File: config.mk
export PLATFORM = asap7
export DESIGN_NAME = fetch_sequencer
export DESIGN_NICKNAME = d
export VERILOG_FILES = /design/src/rtl/fetch_pkg.sv /design/src/rtl/fetch_sequencer_arbiter.sv /design/src/rtl/fetch_sequencer.sv
export SDC_FILE = /design/constraint.sdc
export NUM_CORES = 1
export LEC_CHECK = 0
export BUFFER_PORTS_ARGS = -buffer_cell BUFx2_ASAP7_75t_R
export CAP_MARGIN = 15
export CORE_UTILIZATION = 42
export CORNER = BC
export CTS_BUF_LIST = BUFx4_ASAP7_75t_R
export CTS_CLUSTER_DIAMETER = 30
export DETAILED_ROUTE_END_ITERATION = 10
export PLACE_DENSITY_LB_ADDON = 0.12
export SYNTH_ARGS = -nofsm -noshare
export SYNTH_HDL_FRONTEND = slang
export SYNTH_HIERARCHICAL = 1
export SYNTH_MINIMUM_KEEP_SIZE = 0
export SYNTH_SLANG_ARGS = --single-unit
File: constraint.sdc
# times in ps, capacitances in fF
create_clock -name clock -period 350 [get_ports clock]
set_input_delay 87.5 -clock clock [delete_from_list [all_inputs] [get_ports clock]]
set_output_delay 87.5 -clock clock [all_outputs]
set_load 1 [all_outputs]
File: src/rtl/fetch_pkg.sv
// -----------------------------------------------------------------------------
// fetch_pkg
// Shared encodings for the fetch sequencer:
//   pcsel_e       - PC-update select driven on pcjumpenable (INC/REL/ABS/HOLD)
//   fetch_state_e - sequencer FSM states (BOOT/RUN/FLUSH/HALT)
//   arb_sel_e     - which request the redirect arbiter picked this cycle
//   sat_inc16     - saturating 16-bit increment for the redirect counter
// Optional feature macro used by the files importing this package:
//   FETCH_SEQ_TRAP_EN
// -----------------------------------------------------------------------------
package fetch_pkg;

    typedef enum logic [2:0] {
        PCSEL_INC  = 3'd0,
        PCSEL_REL  = 3'd1,
        PCSEL_ABS  = 3'd2,
        PCSEL_HOLD = 3'd3
    } pcsel_e;

    typedef enum logic [1:0] {
        BOOT  = 2'd0,
        RUN   = 2'd1,
        FLUSH = 2'd2,
        HALT  = 2'd3
    } fetch_state_e;

    typedef enum logic [2:0] {
        SEL_NONE  = 3'd0,
        SEL_TRAP  = 3'd1,
        SEL_BR    = 3'd2,
        SEL_JMP   = 3'd3,
        SEL_HALT  = 3'd4,
        SEL_STALL = 3'd5
    } arb_sel_e;

    localparam int REDIRECT_CNT_W = 16;

    // Counter sticks at all-ones instead of wrapping.
    function automatic logic [REDIRECT_CNT_W-1:0] sat_inc16(
        input logic [REDIRECT_CNT_W-1:0] value
    );
        if (value == {REDIRECT_CNT_W{1'b1}}) begin
            return value;
        end
        return value + 1'b1;
    endfunction

endpackage : fetch_pkg

File: src/rtl/fetch_sequencer_arbiter.sv
// -----------------------------------------------------------------------------
// redirect_arbiter
// Purely combinational fixed-priority select between the sources that can move
// the fetch PC. Priority, highest first: trap, execute branch, decode jump,
// halt request, stall. Each source is qualified by an enable from the FSM so
// that the same arbiter serves every state (e.g. decode jumps are masked while
// flushing because they are on the wrong path).
//
// Ports
//   en_*_i            in  1      state-dependent source enables
//   trap_req_i        in  1      trap request (tied low when traps are not built)
//   ex_br_valid_i     in  1      taken branch from execute
//   ex_br_offset_i    in  OFF_W  signed PC-relative offset
//   dec_jmp_valid_i   in  1      absolute jump from decode
//   dec_jmp_target_i  in  PC_W   absolute jump target
//   halt_req_i        in  1      request to enter HALT
//   stall_i           in  1      decode hazard
//   pcsel_o           out 3      selected PC update (INC when nothing wins)
//   pcchange_o        out OFF_W  offset when REL, else 0
//   pclocation_o      out PC_W   target when ABS, else 0
//   accept_o          out 1      a redirect (trap/branch/jump) was taken
//   kind_o            out 3      which source won
// Optional feature macro: FETCH_SEQ_TRAP_EN (handled by the instantiating top)
// -----------------------------------------------------------------------------
module redirect_arbiter
    import fetch_pkg::*;
#(
    parameter int              PC_W        = 20,
    parameter int              OFF_W       = 9,
    parameter logic [PC_W-1:0] TRAP_VECTOR = 20'h10
) (
    input  logic              en_trap_i,
    input  logic              en_br_i,
    input  logic              en_jmp_i,
    input  logic              en_halt_i,
    input  logic              en_stall_i,
    input  logic              trap_req_i,
    input  logic              ex_br_valid_i,
    input  logic [OFF_W-1:0]  ex_br_offset_i,
    input  logic              dec_jmp_valid_i,
    input  logic [PC_W-1:0]   dec_jmp_target_i,
    input  logic              halt_req_i,
    input  logic              stall_i,
    output pcsel_e            pcsel_o,
    output logic [OFF_W-1:0]  pcchange_o,
    output logic [PC_W-1:0]   pclocation_o,
    output logic              accept_o,
    output arb_sel_e          kind_o
);

    always_comb begin
        pcsel_o      = PCSEL_INC;
        pcchange_o   = '0;
        pclocation_o = '0;
        accept_o     = 1'b0;
        kind_o       = SEL_NONE;

        if (en_trap_i && trap_req_i) begin
            pcsel_o      = PCSEL_ABS;
            pclocation_o = TRAP_VECTOR;
            accept_o     = 1'b1;
            kind_o       = SEL_TRAP;
        end else if (en_br_i && ex_br_valid_i) begin
            // Execute is older than decode, so a concurrent decode jump is dropped.
            pcsel_o    = PCSEL_REL;
            pcchange_o = ex_br_offset_i;
            accept_o   = 1'b1;
            kind_o     = SEL_BR;
        end else if (en_jmp_i && dec_jmp_valid_i) begin
            pcsel_o      = PCSEL_ABS;
            pclocation_o = dec_jmp_target_i;
            accept_o     = 1'b1;
            kind_o       = SEL_JMP;
        end else if (en_halt_i && halt_req_i) begin
            pcsel_o = PCSEL_HOLD;
            kind_o  = SEL_HALT;
        end else if (en_stall_i && stall_i) begin
            pcsel_o = PCSEL_HOLD;
            kind_o  = SEL_STALL;
        end
    end

endmodule : redirect_arbiter

File: src/rtl/fetch_sequencer.sv
// -----------------------------------------------------------------------------
// fetch_sequencer
// Fetch-stage control: drives the PC-update controls every cycle, arbitrates
// redirects from decode/execute (and optionally traps), holds the PC on stall
// or halt, inserts FLUSH_DEPTH bubble cycles after every redirect and counts
// accepted redirects.
//
// Ports
//   clock            in   1      system clock, rising edge
//   reset_n          in   1      asynchronous active-low reset
//   stall            in   1      decode hazard; hold PC
//   ex_br_valid      in   1      execute taken branch
//   ex_br_offset     in   OFF_W  signed PC-relative offset
//   dec_jmp_valid    in   1      decode absolute jump
//   dec_jmp_target   in   PC_W   absolute target
//   halt_req         in   1      enter HALT (held by requester until taken)
//   resume           in   1      leave HALT
//   pcjumpenable     out  3      0=INC 1=REL 2=ABS 3=HOLD (combinational)
//   pcchange         out  OFF_W  offset when REL, else 0
//   pclocation       out  PC_W   target when ABS, else 0
//   flush            out  1      registered; decode discards its instruction
//   halted           out  1      registered; FSM is in HALT
//   redirect_count   out  16     saturating count of accepted redirects
//   trap_req         in   1      (FETCH_SEQ_TRAP_EN only) trap request
//   trap_ack         out  1      (FETCH_SEQ_TRAP_EN only) high in the cycle the
//                                trap redirect is driven
// Optional feature macro: FETCH_SEQ_TRAP_EN
// FLUSH_DEPTH must lie in 1..7 (3-bit bubble counter).
// -----------------------------------------------------------------------------
module fetch_sequencer
    import fetch_pkg::*;
#(
    parameter int              PC_W         = 20,
    parameter int              OFF_W        = 9,
    parameter int              FLUSH_DEPTH  = 2,
    parameter logic [PC_W-1:0] RESET_VECTOR = '0,
    parameter logic [PC_W-1:0] TRAP_VECTOR  = 20'h10
) (
    input  logic              clock,
    input  logic              reset_n,
    input  logic              stall,
    input  logic              ex_br_valid,
    input  logic [OFF_W-1:0]  ex_br_offset,
    input  logic              dec_jmp_valid,
    input  logic [PC_W-1:0]   dec_jmp_target,
    input  logic              halt_req,
    input  logic              resume,
    output logic [2:0]        pcjumpenable,
    output logic [OFF_W-1:0]  pcchange,
    output logic [PC_W-1:0]   pclocation,
    output logic              flush,
    output logic              halted,
    output logic [15:0]       redirect_count
`ifdef FETCH_SEQ_TRAP_EN
    ,
    input  logic              trap_req,
    output logic              trap_ack
`endif
);

    localparam logic [2:0] FLUSH_LOAD = 3'(FLUSH_DEPTH);

    fetch_state_e       state_q, state_d;
    logic [2:0]         flush_cnt_q, flush_cnt_d;
    logic               flush_q;
    logic               halted_q;
    logic [15:0]        redirect_count_q;

    pcsel_e             pcsel_c;
    logic [OFF_W-1:0]   pcchange_c;
    logic [PC_W-1:0]    pclocation_c;
    logic               count_inc;
    logic               trap_ack_c;
    logic               trap_req_int;

    logic               en_trap, en_br, en_jmp, en_halt, en_stall;
    pcsel_e             arb_pcsel;
    logic [OFF_W-1:0]   arb_pcchange;
    logic [PC_W-1:0]    arb_pclocation;
    logic               arb_accept;
    arb_sel_e           arb_kind;

`ifdef FETCH_SEQ_TRAP_EN
    assign trap_req_int = trap_req;
`else
    // Without traps the request is a constant zero, so the trap branch of the
    // arbiter folds away.
    assign trap_req_int = 1'b0;
`endif

    // Source enables depend only on the registered state, which keeps the
    // arbiter free of any combinational loop through the FSM.
    assign en_trap  = (state_q != BOOT);
    assign en_br    = (state_q == RUN) || (state_q == FLUSH);
    assign en_jmp   = (state_q == RUN);
    assign en_halt  = (state_q == RUN);
    assign en_stall = (state_q == RUN);

    redirect_arbiter #(
        .PC_W        (PC_W),
        .OFF_W       (OFF_W),
        .TRAP_VECTOR (TRAP_VECTOR)
    ) u_arbiter (
        .en_trap_i        (en_trap),
        .en_br_i          (en_br),
        .en_jmp_i         (en_jmp),
        .en_halt_i        (en_halt),
        .en_stall_i       (en_stall),
        .trap_req_i       (trap_req_int),
        .ex_br_valid_i    (ex_br_valid),
        .ex_br_offset_i   (ex_br_offset),
        .dec_jmp_valid_i  (dec_jmp_valid),
        .dec_jmp_target_i (dec_jmp_target),
        .halt_req_i       (halt_req),
        .stall_i          (stall),
        .pcsel_o          (arb_pcsel),
        .pcchange_o       (arb_pcchange),
        .pclocation_o     (arb_pclocation),
        .accept_o         (arb_accept),
        .kind_o           (arb_kind)
    );

    // Next-state and PC-control decode.
    always_comb begin
        state_d      = state_q;
        flush_cnt_d  = flush_cnt_q;
        pcsel_c      = PCSEL_HOLD;
        pcchange_c   = '0;
        pclocation_c = '0;

        case (state_q)
            BOOT: begin
                pcsel_c      = PCSEL_ABS;
                pclocation_c = RESET_VECTOR;
                state_d      = FLUSH;
                flush_cnt_d  = FLUSH_LOAD;
            end

            RUN: begin
                pcsel_c      = arb_pcsel;
                pcchange_c   = arb_pcchange;
                pclocation_c = arb_pclocation;
                if (arb_accept) begin
                    state_d     = FLUSH;
                    flush_cnt_d = FLUSH_LOAD;
                end else if (arb_kind == SEL_HALT) begin
                    state_d = HALT;
                end
            end

            FLUSH: begin
                // Decode jumps and stalls are masked here, so the arbiter
                // falls back to INC unless a branch or trap wins.
                pcsel_c      = arb_pcsel;
                pcchange_c   = arb_pcchange;
                pclocation_c = arb_pclocation;
                if (arb_accept) begin
                    flush_cnt_d = FLUSH_LOAD;
                end else if (flush_cnt_q == 3'd1) begin
                    state_d     = RUN;
                    flush_cnt_d = '0;
                end else begin
                    flush_cnt_d = flush_cnt_q - 3'd1;
                end
            end

            HALT: begin
                // Only a trap can redirect out of HALT; resume holds the PC for
                // the exit cycle and fetch restarts with INC in RUN.
                if (arb_accept) begin
                    pcsel_c      = arb_pcsel;
                    pcchange_c   = arb_pcchange;
                    pclocation_c = arb_pclocation;
                    state_d      = FLUSH;
                    flush_cnt_d  = FLUSH_LOAD;
                end else if (resume) begin
                    state_d = RUN;
                end
            end

            default: begin
                state_d = BOOT;
            end
        endcase
    end

    // Arbiter enables are all low in BOOT, so the boot load is never counted.
    assign count_inc  = arb_accept;
    assign trap_ack_c = arb_accept && (arb_kind == SEL_TRAP);

    always_ff @(posedge clock or negedge reset_n) begin
        if (!reset_n) begin
            state_q          <= BOOT;
            flush_cnt_q      <= '0;
            flush_q          <= 1'b0;
            halted_q         <= 1'b0;
            redirect_count_q <= '0;
        end else begin
            state_q     <= state_d;
            flush_cnt_q <= flush_cnt_d;
            flush_q     <= (state_d == FLUSH);
            halted_q    <= (state_d == HALT);
            if (count_inc) begin
                redirect_count_q <= sat_inc16(redirect_count_q);
            end
        end
    end

    // PC controls are forced to HOLD/0 while reset is asserted, independent of
    // the clock.
    assign pcjumpenable   = reset_n ? pcsel_c      : PCSEL_HOLD;
    assign pcchange       = reset_n ? pcchange_c   : '0;
    assign pclocation     = reset_n ? pclocation_c : '0;
    assign flush          = flush_q;
    assign halted         = halted_q;
    assign redirect_count = redirect_count_q;

`ifdef FETCH_SEQ_TRAP_EN
    assign trap_ack = reset_n && trap_ack_c;
`else
    logic unused_trap;
    assign unused_trap = trap_ack_c;
`endif

endmodule : fetch_sequencer

# Word level (Yosys, flattened, before mapping)
# Index checks and enable logic that the tools add are counted.
# Widths: inputs -> output; s select.
[op_classes] add_sub_neg=2 mul=0 div_mod_pow=0 n_lt_le_gt_ge=0 eq_ne=10 n_shift=0 mux=36 n_bitwise=0 n_reduce_logical=9
[op_table] cell="$mux 20" n=4
[op_table] cell="$pmux 20 s3" n=1
[op_table] cell="$mux 3" n=12
[op_table] cell="$mux 9" n=3
[op_table] cell="$pmux 3 s3" n=2
[op_table] cell="$pmux 9 s2" n=1
[op_table] cell="$add 16x1->16 const B" n=1
[op_table] cell="$eq 16x16->1 const B" n=1
[op_table] cell="$mux 16" n=1
[op_table] cell="$mux 2" n=7
[op_table] cell="$eq 2x2->1 const B" n=4
[op_table] cell="$pmux 2 s4" n=1
[op_table] cell="$logic_and 1x1->1" n=4
[op_table] cell="$mux 1" n=4
[op_table] cell="$reduce_or 2->1" n=2
[op_table] cell="$eq 3x1->1 const B" n=1
[op_table] cell="$eq 3x3->1 const B" n=1
[op_table] cell="$sub 3x1->3 const B" n=1
[op_table] cell="$eq 2x1->1 const B" n=1
[op_table] cell="$logic_not 2->1" n=1
[op_table] cell="$ne 2x1->1 const B" n=1
[op_table] cell="$ne 2x2->1 const B" n=1
[op_table] cell="$reduce_and 2->1" n=1
[op_table] cell="$logic_or 1x1->1" n=1
[word_totals] register_bits=23 latchBits=0 ram_bits=0 mem_bits_ro=0 input_bits=36 output_inout_bits=50 memories=0

# Logic depth before layout (Yosys ltp)
# Gate-level depths: netlist (run 1).
[logic_depth] depth_word=11 ltp_mapped=10

# By module
# The synthesis (run 1) kept the hierarchy.
[modules_own_cells] mod="fetch_sequencer" n_inst=1 cells_each=165 area_each_um2=21.185 seq_area_each_um2=8.719
[modules_own_cells] mod="redirect_arbiter" n_inst=1 cells_each=52 area_each_um2=5.482 seq_area_each_um2=0.000

# Worst setup path before layout (run 1)
# Ideal clock, no wire load.
[synth_path] kind="flip-flop to output port" from="register state_q[0]" to="output port pclocation[10]" arrival_time_ps=233.0 required_time_ps=262.5 path_slack_ps=29.5 path_stages_with_launch=10 path_cell_list="DFFASRHQNx1 BUFx2 XOR2x2 AND2x2 AO221x1 BUFx2 OR2x2 OA211x2 BUFx2 AND2x2"
[synth_via] elab_chain_len=7
[synth_lines] element="from (decl)" line="fetch_sequencer.sv:63" source="fetch_state_e state_q, state_d;"
[synth_lines] element="from (signal assigned)" line="fetch_sequencer.sv:199" source="state_q <= state_d;"
[synth_lines] element="$eq 2x1->1 / $eq 2x2->1 (equally long branches)" line="fetch_sequencer.sv:94" source="assign en_br = (state_q == RUN) || (state_q == FLUSH);"
[synth_lines] element="$logic_or 1x1->1 *" line="fetch_sequencer.sv:94"
[synth_lines] element="net en_br" line="fetch_sequencer.sv:76" source="logic en_trap, en_br, en_jmp, en_halt, en_stall;"
[synth_lines] element="$logic_and 1x1->1 *" line="fetch_sequencer_arbiter.sv:63" source="end else if (en_br_i && ex_br_valid_i) begin"
[synth_lines] element="$mux 1 *" line="fetch_sequencer_arbiter.sv:63"
[synth_lines] element="net arb_accept" line="fetch_sequencer.sv:80" source="logic arb_accept;"
[synth_lines] element="$mux 20 *" line="fetch_sequencer.sv:170" source="if (arb_accept) begin"
[synth_lines] element="$pmux 20 s3 *" line="fetch_sequencer.sv:131" source="case (state_q)"
[synth_lines] element="$mux 20 *" line="fetch_sequencer.sv:213" source="assign pclocation = reset_n ? pclocation_c : '0;"
[synth_lines] element="to (decl)" line="fetch_sequencer.sv:50" source="output logic [PC_W-1:0] pclocation,"
# The timed path passes the listed nets; every way through them passes the cells marked *.

# Final worst setup path (run 1)
[layout_path] from="register state_q[0]" to="output port pclocation[11]"
[layout_via] elab_chain_len=7
[layout_lines] element="$eq 2x1->1 *"
[layout_lines] element="net en_halt" line="fetch_sequencer.sv:76"
[layout_lines] element="$logic_and 1x1->1 / $logic_or 1x1->1 (equally long branches)" line="fetch_sequencer_arbiter.sv:69, fetch_sequencer.sv:94"
[layout_lines] element="$mux 1 / $logic_and 1x1->1 (equally long branches)" line="fetch_sequencer_arbiter.sv:69, fetch_sequencer_arbiter.sv:63"
[layout_lines] element="$mux 1 *" line="fetch_sequencer_arbiter.sv:63"
[layout_lines] element="net arb_accept" line="fetch_sequencer.sv:80"
[layout_lines] element="$mux 20 *" line="fetch_sequencer.sv:170"
[layout_lines] element="$pmux 20 s3 *" line="fetch_sequencer.sv:131"
[layout_lines] element="$mux 20 *" line="fetch_sequencer.sv:213"
# Marks and branches as above.

==> flow_summary_export.csv, run 1 <==
group,metric,value,unit
critical_path,slowest_delay,48,ps
floorplanning,std_cell_rows,29,
synthesis,yosys_register_bits,23,
critical_path,cp.required,263,ps
final_layout,fin_nets,363,
final_layout,multiInputGateArea,15.6,µm²
timing,slew_headroom,82.1,%
timing,period_share,98.6,%
placed_design,io_buffer_count,84,
routing,post-route-drc-count,0,
final_layout,diodes,0,
synthesis,synth_top_area_share,32.7,%
critical_path,critPathBufInv,3,
global_route,overflow,0,
placed_design,place.detailed.hpwl,428,µm
final_layout,final_cell_mix,"BUFx2, AND2x2, INVx1, DFFASRHQNx1, TIEHIx1",
routing,ant_nets,0,
critical_path,path_class,"reg2out",
critical_path,crit_chain,"BUFx6f > INVx1 > AND2x4 > AO221x1 > OR2x2 > OA211x2 > AND2x2 > BUFx2",
critical_path,cp-end-kind,"output pin",
synthesis,syn-cell-area,26.7,µm²
timing,rsz0062_at_grt,"yes",
clocking,cts_htree_levels,1,
timing,clock.fmax,2900,MHz
clocking,cts_num_sinks,23,
synthesis,ys.warnings.count,33,
floorplanning,io_pins,86,
timing,slew_violations,0,
routing,dr.first_iter.drc_count,40,
floorplanning,fp.dieArea,99.4,µm²
floorplanning,start_util,42.9,%
global_route,grtUsageTotal,6.48,%
status,status,"completed",
final_layout,fin_cells,384,
final_layout,area_growth,33.6,%
timing,setup_violations,0,
placed_design,gp_congestion,0.510,
power,irDropWorstVdd,0.00230,V
timing,tightest_slew,57.3,ps
final_layout,nFillCells,376,
critical_path,critical-path-top-delay-family,"simple AND/OR/NAND/NOR gates",
timing,skew,3.05,ps
clocking,hold_buffers,0,
timing,final_hold_viol_count,0,
routing,routed_wl,531,µm
power,p_per_area,9550,mW/mm²
synthesis,postSynthCellCount,217,
floorplanning,dieHeight,9.97,µm
job,cap_violations,0,
clocking,cts.clk_slew.worst_paths,18,ps
global_route,grt_max_degree,25,
routing,wl_per_cell,1.38,µm
synthesis,ys_seq_area_share,32.7,%
floorplanning,chipWidth,9.97,µm
synthesis,yosysTopAreaCell,"DFFASRHQNx1",
global_route,grt_pass1_wl,851,µm
final_layout,drive_gt1_share,56.7,%
global_route,grt_pass1_vias,1949,
power,power,0.340,mW
clocking,clk_latency,40,ps
floorplanning,core-area,62.2,µm²
clocking,root_buffer,"BUFx4",
clocking,cts-buffers-inserted,3,
routing,routed_via_density,5.45,
timing,min_period,345,ps
synthesis,syn_area_per_cell,0.123,µm²
clocking,cts_setup_buffers,0,
power,leakagePower,22.3,nW
worst_hold_path,hp-class,"reg2reg",
final_layout,final_common_cell,"BUFx2",
routing,vias,2092,
critical_path,crit_path_start_kind,"flip-flop",
synthesis,yosys-top-cells-area,"DFFASRHQNx1, AND2x2, AND2x4",
critical_path,arrival,257,ps
critical_path,slowest_stage,"DFFASRHQNx1",
synthesis,synth_cell_types,36,
routing,firstDrtPassIters,2,
clocking,cts_tree,"done",
clocking,cts_buffer_depth,2,
final_layout,seqCellArea,8.72,µm²
placed_design,placedCellCount,379,
critical_path,crit_path_max_fanout,16,
==> flip-flops by register name, summed over array words and instances (netlist names) <==
signal	flops
state_q	2
flush_cnt_q	3
halted	1
flush	1
redirect_count	16
==> cell usage after synthesis <==
cell,n
OR2x2,7
OR3x2,1
AO32x1,2
NOR3x1,1
AND2x4,10
NOR2x1,9
INVx1,31
AO21x2,1
AO221x1,1
TIEHIx1,1
NAND2x1,7
OAI22x1,1
BUFx2,9
AOI21x1,2
XNOR2x1,2
AND4x1,1
OR4x2,2
OA211x2,2
AND3x1,13
OR3x1,5
DFFASRHQNx1,23
NAND2x2,1
XNOR2x2,7
TIELOx1,2
OR4x1,5
BUFx6f,1
AO21x1,6
BUFx12f,1
NOR2x2,1
AND2x2,46
OAI21x1,3
OA22x2,1
XOR2x2,1
OR3x4,1
AO22x1,1
OA21x2,9
==> final timing paths <==
kind                                           startpoint                              to  slack (ps)  cells after the start
setup / recovery                     state_q[0]$_DFF_PN0_                  pclocation[11]           5                      8
hold / removal             redirect_count[14]$_DFFE_PN0P_  redirect_count[14]$_DFFE_PN0P_          42                      1
setup reg to reg                     state_q[0]$_DFF_PN0_  redirect_count[12]$_DFFE_PN0P_          71                     10
hold reg to reg            redirect_count[14]$_DFFE_PN0P_  redirect_count[14]$_DFFE_PN0P_          42                      1
max in group asynchronous                         reset_n  redirect_count[11]$_DFFE_PN0P_         271                      2
min in group asynchronous                         reset_n      flush_cnt_q[0]$_DFFE_PN0P_          65                      2
==> cells by family after synthesis <==
family,count (synthesis),synth area share [%]
flops,23,32.7
buf+inv,42,9.08
compound gates,29,11.9
other cells,3,0.492
simple gates,110,39.7
xor+xnor,10,6.12
==> power breakdown <==
group	switching (mW)	internal [mW]	leakage [nW]
Clock	0.0299	0.0216	0.261
Combinational	0.0580	0.0854	19.3
Sequential	0.0279	0.118	2.68
==> repair_timing <==
action	CTS	global route
setup endpoints to repair	30	29
pin swaps	1	3
gates cloned	1	0
resized for setup	1	1
==> metal layers <==
layer	track usage, %	up-vias	wire length, µm
M1	-	871	-
M2	14.6	1060	204
M3	12.4	123	242
M4	2.10	38	57
M5	2.57	0	27
M6	0	0	0
M7	0	-	0
==> area by class of cell <==
type	count	share of cell area, %
Tie cell	28	3.44
Clock buffer	3	0.859
Sequential cell	23	24.5
Timing Repair Buffer	90	18.8
Tap cell	58	4.75
Clock inverter	1	0.164
Inverter	31	3.81
Multi-Input combinational cell	150	43.7
==> metrics by stage <==
stage | hold slack, ps | cell area [µm²] | TNS [ps] | utilization (%) | setup WS (ps)
final | 42.0 | 35.6 | 0 | 57.3 | 5.02
after global placement | 41.8 | 35.0 | 0 | 56.4 | 7.91
after detailed placement | 42.1 | 35.0 | 0 | 56.4 | 5.31
after CTS | 42.2 | 35.6 | 0 | 57.2 | 3.75
after global routing | 43.4 | 35.6 | -14.7 | 57.3 | -1.64
after floorplan | 40.4 | 27.8 | 0 | - | 29.5
Note: power is estimated with default switching activity, not from simulation.
==> run 2, diff against run 1 <==
--- a/config.mk
+++ b/config.mk
@@ -12,7 +12,7 @@
 export CTS_BUF_LIST = BUFx4_ASAP7_75t_R
 export CTS_CLUSTER_DIAMETER = 30
 export DETAILED_ROUTE_END_ITERATION = 10
-export PLACE_DENSITY_LB_ADDON = 0.12
+export PLACE_DENSITY = 0.76
 export SYNTH_ARGS = -nofsm -noshare
 export SYNTH_HDL_FRONTEND = slang
 export SYNTH_HIERARCHICAL = 1
==> run 2 against run 1 <==
Cell count increased by 0.26%. Routed wire length is 4.9% higher. Register-to-register slack gained 5 ps. Power grew 1.6%. Global-route usage up 0.26 points. Count of clock-buffer cells in the layout increased by 1. Clock skew decreased by 0.40 ps. Clock power is 9.5% higher.
==> flow_summary_export.csv, run 2 (synthesis gave the netlist of run 1 again) <==
group,metric,value,unit
global_route,grtUsageTotal,6.74,%
global_route,grt_max_degree,25,
global_route,grt_pass1_vias,2049,
final_layout,fin_util,57.4,%
final_layout,largest_reg_flops,16,
final_layout,final_cell_mix,"BUFx2, AND2x2, INVx1, DFFASRHQNx1, TIEHIx1",
routing,routed_via_density,5.60,
clocking,cts_tree,"done",
final_layout,design_area,35.7,µm²
critical_path,cp_common_cell,"AND2x2",
critical_path,arrival,257,ps
timing,skew,2.64,ps
timing,worst_slack,5.80,ps
final_layout,diodes,0,
placed_design,gp_congestion,0.552,
routing,post-route-drc-count,0,
timing,rsz0062_at_grt,"yes",
placed_design,placedCellCount,379,
floorplanning,start_util,42.9,%
floorplanning,chipWidth,9.97,µm
final_layout,area_growth,33.9,%
floorplanning,std_cell_rows,29,
placed_design,io_buffer_count,84,
global_route,grt_pass1_wl,899,µm
floorplanning,core-area,62.2,µm²
placed_design,place.detailed.hpwl,452,µm
clocking,cts_num_sinks,23,
critical_path,path_class,"reg2out",
floorplanning,io_pins,86,
final_layout,fin_nets,364,
timing,clock.fmax,2910,MHz
clocking,cts_buffer_depth,2,
timing,period_share,98.3,%
power,power,0.346,mW
timing,slew_headroom,81.3,%
final_layout,drive_gt1_share,56.9,%
power,leakagePower,22.4,nW
clocking,cts_htree_levels,1,
power,p_per_area,9690,mW/mm²
critical_path,crit_path_max_fanout,16,
clocking,clk_latency,40,ps
timing,min_period,344,ps
final_layout,fin_cells,385,
critical_path,slowest_stage,"DFFASRHQNx1",
clocking,cts-buffers-inserted,3,
critical_path,critPathBufInv,1,
global_route,overflow,0,
routing,vias,2157,
timing,tightest_slew,59.7,ps
critical_path,crit_path_start_kind,"flip-flop",
routing,ant_nets,0,
worst_hold_path,hp-class,"reg2reg",
power,irDropWorstVdd,0.00284,V
placed_design,place_ws,5.58,ps
floorplanning,fp.dieArea,99.4,µm²
critical_path,critical-path-top-delay-family,"simple AND/OR/NAND/NOR gates",
clocking,cts.clk_slew.worst_paths,18,ps
routing,firstDrtPassIters,2,
job,cap_violations,0,
clocking,root_buffer,"BUFx4",
timing,finalHoldWorstSlack,43.5,ps
timing,slew_violations,0,
timing,final_hold_viol_count,0,
critical_path,cp.required,263,ps
status,status,"completed",
timing,setup_tns,0,ps
critical_path,cp-end-kind,"output pin",
routing,routed_wl,557,µm
critical_path,crit_chain,"XOR2x2 > AND2x2 > AO221x1 > OR2x2 > OA211x2 > AND2x2 > BUFx2",
placed_design,place_area,35.0,µm²
floorplanning,dieHeight,9.97,µm
routing,dr.first_iter.drc_count,52,
routing,wl_per_cell,1.45,µm
timing,setup_violations,0,
critical_path,slowest_delay,50,ps
final_layout,final_common_cell,"BUFx2",
final_layout,nFillCells,357,
[run 2: cell count changes in the layout (fill, tap and decap cells not counted), sizes merged]
cell	previous run	this run
INV	32	31
BUF	93	95
[run 2: path summary, 6_finish.rpt]
path | slack [ps] | end | cells after the start | from
worst min-delay path | 44 | redirect_count[14]$_DFFE_PN0P_ | 1 | redirect_count[14]$_DFFE_PN0P_
min in group asynchronous | 66 | redirect_count[3]$_DFFE_PN0P_ | 2 | reset_n
max in group asynchronous | 271 | halted$_DFF_PN0_ | 2 | reset_n
worst max register to register | 77 | redirect_count[12]$_DFFE_PN0P_ | 9 | state_q[0]$_DFF_PN0_
worst min register to register | 44 | redirect_count[14]$_DFFE_PN0P_ | 1 | redirect_count[14]$_DFFE_PN0P_
worst max-delay path | 6 | pclocation[5] | 7 | state_q[0]$_DFF_PN0_
[run 2: worst register-to-register path, delay by kind of cell (launching register included)]
family | cells | stage delay (ps)
simple gates | 4 | 109
xor+xnor | 2 | 50
buf+inv | 2 | 36
flops | 1 | 50
compound gates | 1 | 17
[run 2: final cells by class]
type / count / area (µm²) / area share [%]
Multi-Input combinational cell: 150 / 15.5 / 43.4
Sequential cell: 23 / 8.72 / 24.4
Timing Repair Buffer: 91 / 6.79 / 19.0
Tap cell: 58 / 1.69 / 4.74
Inverter: 31 / 1.36 / 3.80
Tie cell: 28 / 1.22 / 3.43
Clock buffer: 4 / 0.408 / 1.14
[run 2: report_power, final]
part | internal [mW] | total (mW) | switching [mW]
sequential | 0.118 | 0.145 | 0.0277
clock | 0.0274 | 0.0564 | 0.0290
combinational | 0.0855 | 0.144 | 0.0587
total | 0.230 | 0.346 | 0.115
[run 2: timing repair]
| item | 4_1_cts | 5_1_grt |
|---|---|---|
| setup buffers | 1 | 0 |
| gates cloned | 1 | 0 |
| gates resized for setup | 0 | 1 |
| setup endpoints to repair | 30 | 29 |
| pin swaps | 0 | 3 |
| hold buffers | 0 | 0 |
| hold endpoints to repair | 0 | 0 |
[run 2: metal layers]
metal | part of all wire, % | track usage, % | wire length (µm) | up-vias
M1 | - | - | - | 873
M2 | 39 | 16.3 | 219 | 1124
M3 | 42 | 12.4 | 232 | 140
M4 | 17 | 3.16 | 92 | 20
M5 | 2.2 | 1.07 | 12 | 0
M6 | 0 | 0 | 0 | 0
M7 | 0 | 0 | 0 | -
==> run 3, diff against run 2 <==
--- a/config.mk
+++ b/config.mk
@@ -12,7 +12,7 @@
 export CTS_BUF_LIST = BUFx4_ASAP7_75t_R
 export CTS_CLUSTER_DIAMETER = 30
 export DETAILED_ROUTE_END_ITERATION = 10
-export PLACE_DENSITY = 0.76
+export PLACE_DENSITY = 0.79
 export SYNTH_ARGS = -nofsm -noshare
 export SYNTH_HDL_FRONTEND = slang
 export SYNTH_HIERARCHICAL = 1
==> constraint.sdc (replaced) <==
# times in ps, capacitances in fF
create_clock -name clock -period 280 [get_ports clock]
set_input_delay 70 -clock clock [delete_from_list [all_inputs] [get_ports clock]]
set_output_delay 70 -clock clock [all_outputs]
set_load 1 [all_outputs]
==> run 3 against run 2 <==
First-iteration DRC count shrank 25%. Hold slack got worse by 0.13 ps. The flow now finishes with violations (negative setup slack). Critical path depth up 1. Cell count up 2.3%. Power rose by 27%. Critical path type unchanged. Flip-flop and latch count unchanged. Largest power group is now combinational cells. Combinational power rose by 30%.
==> flow_summary_export.csv, run 3 (synthesis gave the netlist of run 1 again) <==
group,metric,value,unit
status,status,"complete, but fails checks",
status,violations,"negative setup slack",
floorplanning,fp.dieArea,99.4,µm²
timing,skew,2.47,ps
timing,worst_slack,-34.7,ps
routing,vias,2151,
timing,slew_violations,0,
critical_path,reg2reg_setup_slack,25,ps
global_route,gr-usage-m3,13.8,%
placed_design,gp_congestion,0.520,
worst_hold_path,holdPathStages,1,
critical_path,arrival,245,ps
global_route,grtUsageTotal,6.83,%
global_route,overflow,0,
clocking,cts_htree_levels,1,
floorplanning,core-area,62.2,µm²
worst_hold_path,hold_end,"redirect_count[14]$_DFFE_PN0P_",
floorplanning,io_pins,86,
final_layout,multiInputGateArea,15.6,µm²
critical_path,critPathBufInv,2,
routing,wl_m3,252,µm
routing,post-route-drc-count,0,
final_layout,area_growth,38.4,%
clocking,root_buffer,"BUFx4",
routing,firstDrtPassIters,3,
critical_path,slowest_delay,46,ps
critical_path,crit_path_start_kind,"flip-flop",
routing,dr.first_iter.drc_count,39,
global_route,grt_max_degree,24,
timing,slew_headroom,82.1,%
routing,routed_wl,549,µm
critical_path,crit_chain,"XOR2x2 > AND2x4 > AO221x1 > OR2x2 > OA211x2 > BUFx6f > AND2x2 > BUFx2",
critical_path,slowest_stage,"DFFASRHQNx1",
global_route,busiest_layer,"M2",
clocking,cts_tree,"done",
clocking,cts.clk_slew.worst_paths,17,ps
worst_hold_path,hp-start,"redirect_count[14]$_DFFE_PN0P_",
global_route,use_m2,14.6,%
global_route,grt_pass1_wl,897,µm
floorplanning,start_util,42.9,%
critical_path,cp-end-kind,"output pin",
timing,setup_violations,31,
critical_path,path_class,"reg2out",
timing,finalHoldWorstSlack,43.4,ps
final_layout,nFillCells,345,
timing,tightest_slew,57.4,ps
power,leakagePower,23.8,nW
clocking,cts_num_sinks,23,
routing,route.m4.wl,88,µm
clocking,cts_buffer_depth,2,
floorplanning,dieHeight,9.97,µm
routing,routed_via_density,5.46,
clocking,cts-buffers-inserted,3,
routing,wl_per_cell,1.39,µm
timing,clock.fmax,3180,MHz
global_route,grt_pass1_vias,2084,
clocking,hold_buffers,0,
placed_design,place.detailed.hpwl,466,µm
power,power,0.438,mW
final_layout,final_cell_mix,"BUFx2, AND2x2, INVx1, DFFASRHQNx1, TIEHIx1",
final_layout,final_common_cell,"BUFx2",
critical_path,cp.required,210,ps
clocking,clk_latency,40,ps
critical_path,r2r-start,"state_q[0]$_DFF_PN0_",
routing,wl_m2,189,µm
final_layout,largest_reg_flops,16,
timing,min_period,315,ps
final_layout,diodes,0,
final_layout,fin_nets,373,
placed_design,io_buffer_count,84,
timing,rsz0062_at_grt,"yes",
global_route,grt_use_m4,2.67,%
final_layout,drive_gt1_share,58.3,%
worst_hold_path,hp-class,"reg2reg",
job,cap_violations,0,
floorplanning,chipWidth,9.97,µm
timing,period_share,112,%
critical_path,critical-path-top-delay-family,"compound AO/OA/AOI/OAI gates",
final_layout,seqCellArea,8.72,µm²
routing,ant_nets,0,
critical_path,reg2reg_to,"redirect_count[12]$_DFFE_PN0P_",
power,irDropWorstVdd,0.00249,V
power,p_per_area,11900,mW/mm²
timing,final_hold_viol_count,0,
critical_path,reg2regPathDepth,10,
critical_path,crit_path_max_fanout,19,
floorplanning,std_cell_rows,29,
-- run 3: changes by cell type in the layout (fill, tap and decap cells not counted) --
cell and change:
AND2x2 -3, BUFx2 -3, INVx1 -1, BUFx3 +9
OA211x2 -1, AND2x4 +3, INVx2 +1, BUFx4f +1
BUFx6f +3
-- run 3: how the worst max path moves through the flow --
| stage | startpoint | endpoint | slack (ps) | cells after the start |
|---|---|---|---|---|
| floorplan | state_q[0]$_DFF_PN0_ | pclocation[10] | -8 | 9 |
| global placement | ex_br_valid | pcchange[0] | -10 | 8 |
| detailed placement | ex_br_valid | pcchange[8] | -10 | 8 |
| CTS | state_q[0]$_DFF_PN0_ | pclocation[5] | -35 | 8 |
| global route | state_q[0]$_DFF_PN0_ | pclocation[13] | -42 | 8 |
| finish | state_q[0]$_DFF_PN0_ | pclocation[16] | -35 | 8 |
-- run 3: worst register-to-register path: stages, from the launching register on --
cell and delay, ps:
DFFASRHQNx1 46, BUFx3 18, INVx1 9, AND2x4 17, AO221x1 21, BUFx3 18, INVx1 9, OR3x2 30
OR4x2 43, NOR2x1 16, XNOR2x1 17
-- run 3: area by class of cell --
cell class | count | area share, %
repair buffers | 101 | 21.5
multi-input cells | 149 | 42.2
tie cells | 28 | 3.32
clock buffers | 4 | 1.11
flip-flops and latches | 23 | 23.6
inverters | 31 | 3.71
well taps | 58 | 4.58
-- run 3: where the power goes --
part	switching [mW]	internal, mW
clock network	0.0356	0.0342
registers	0.0346	0.147
logic	0.0755	0.111
-- run 3: stage by stage --
| stage | TNS [ps] | setup WS (ps) | cells | utilization (%) | area, µm² |
|---|---|---|---|---|---|
| floorplan | -223 | -8.15 | 242 | - | 28.1 |
| global placement | -260 | -10.0 | 387 | 57.8 | 35.9 |
| detailed placement | -271 | -10.2 | 387 | 57.8 | 35.9 |
| CTS | -1024 | -34.6 | 394 | 59.3 | 36.9 |
| global route | -1225 | -41.8 | 394 | 59.4 | 36.9 |
| finish | -1021 | -34.7 | 394 | 59.4 | 36.9 |
-- run 3: routing by layer --
metal	vias to the layer above	part of all wire [%]
M7	-	0
M6	0	0
M5	0	3.6
M4	31	16
M3	149	46
M2	1083	34
M1	888	-
-- run 3: repair_timing --
item	4_1_cts	5_1_grt
gates resized for setup	8	1
setup buffers	3	0
setup endpoints to repair	31	31
pin swaps	2	0
endpoints found under the hold margin	0	0
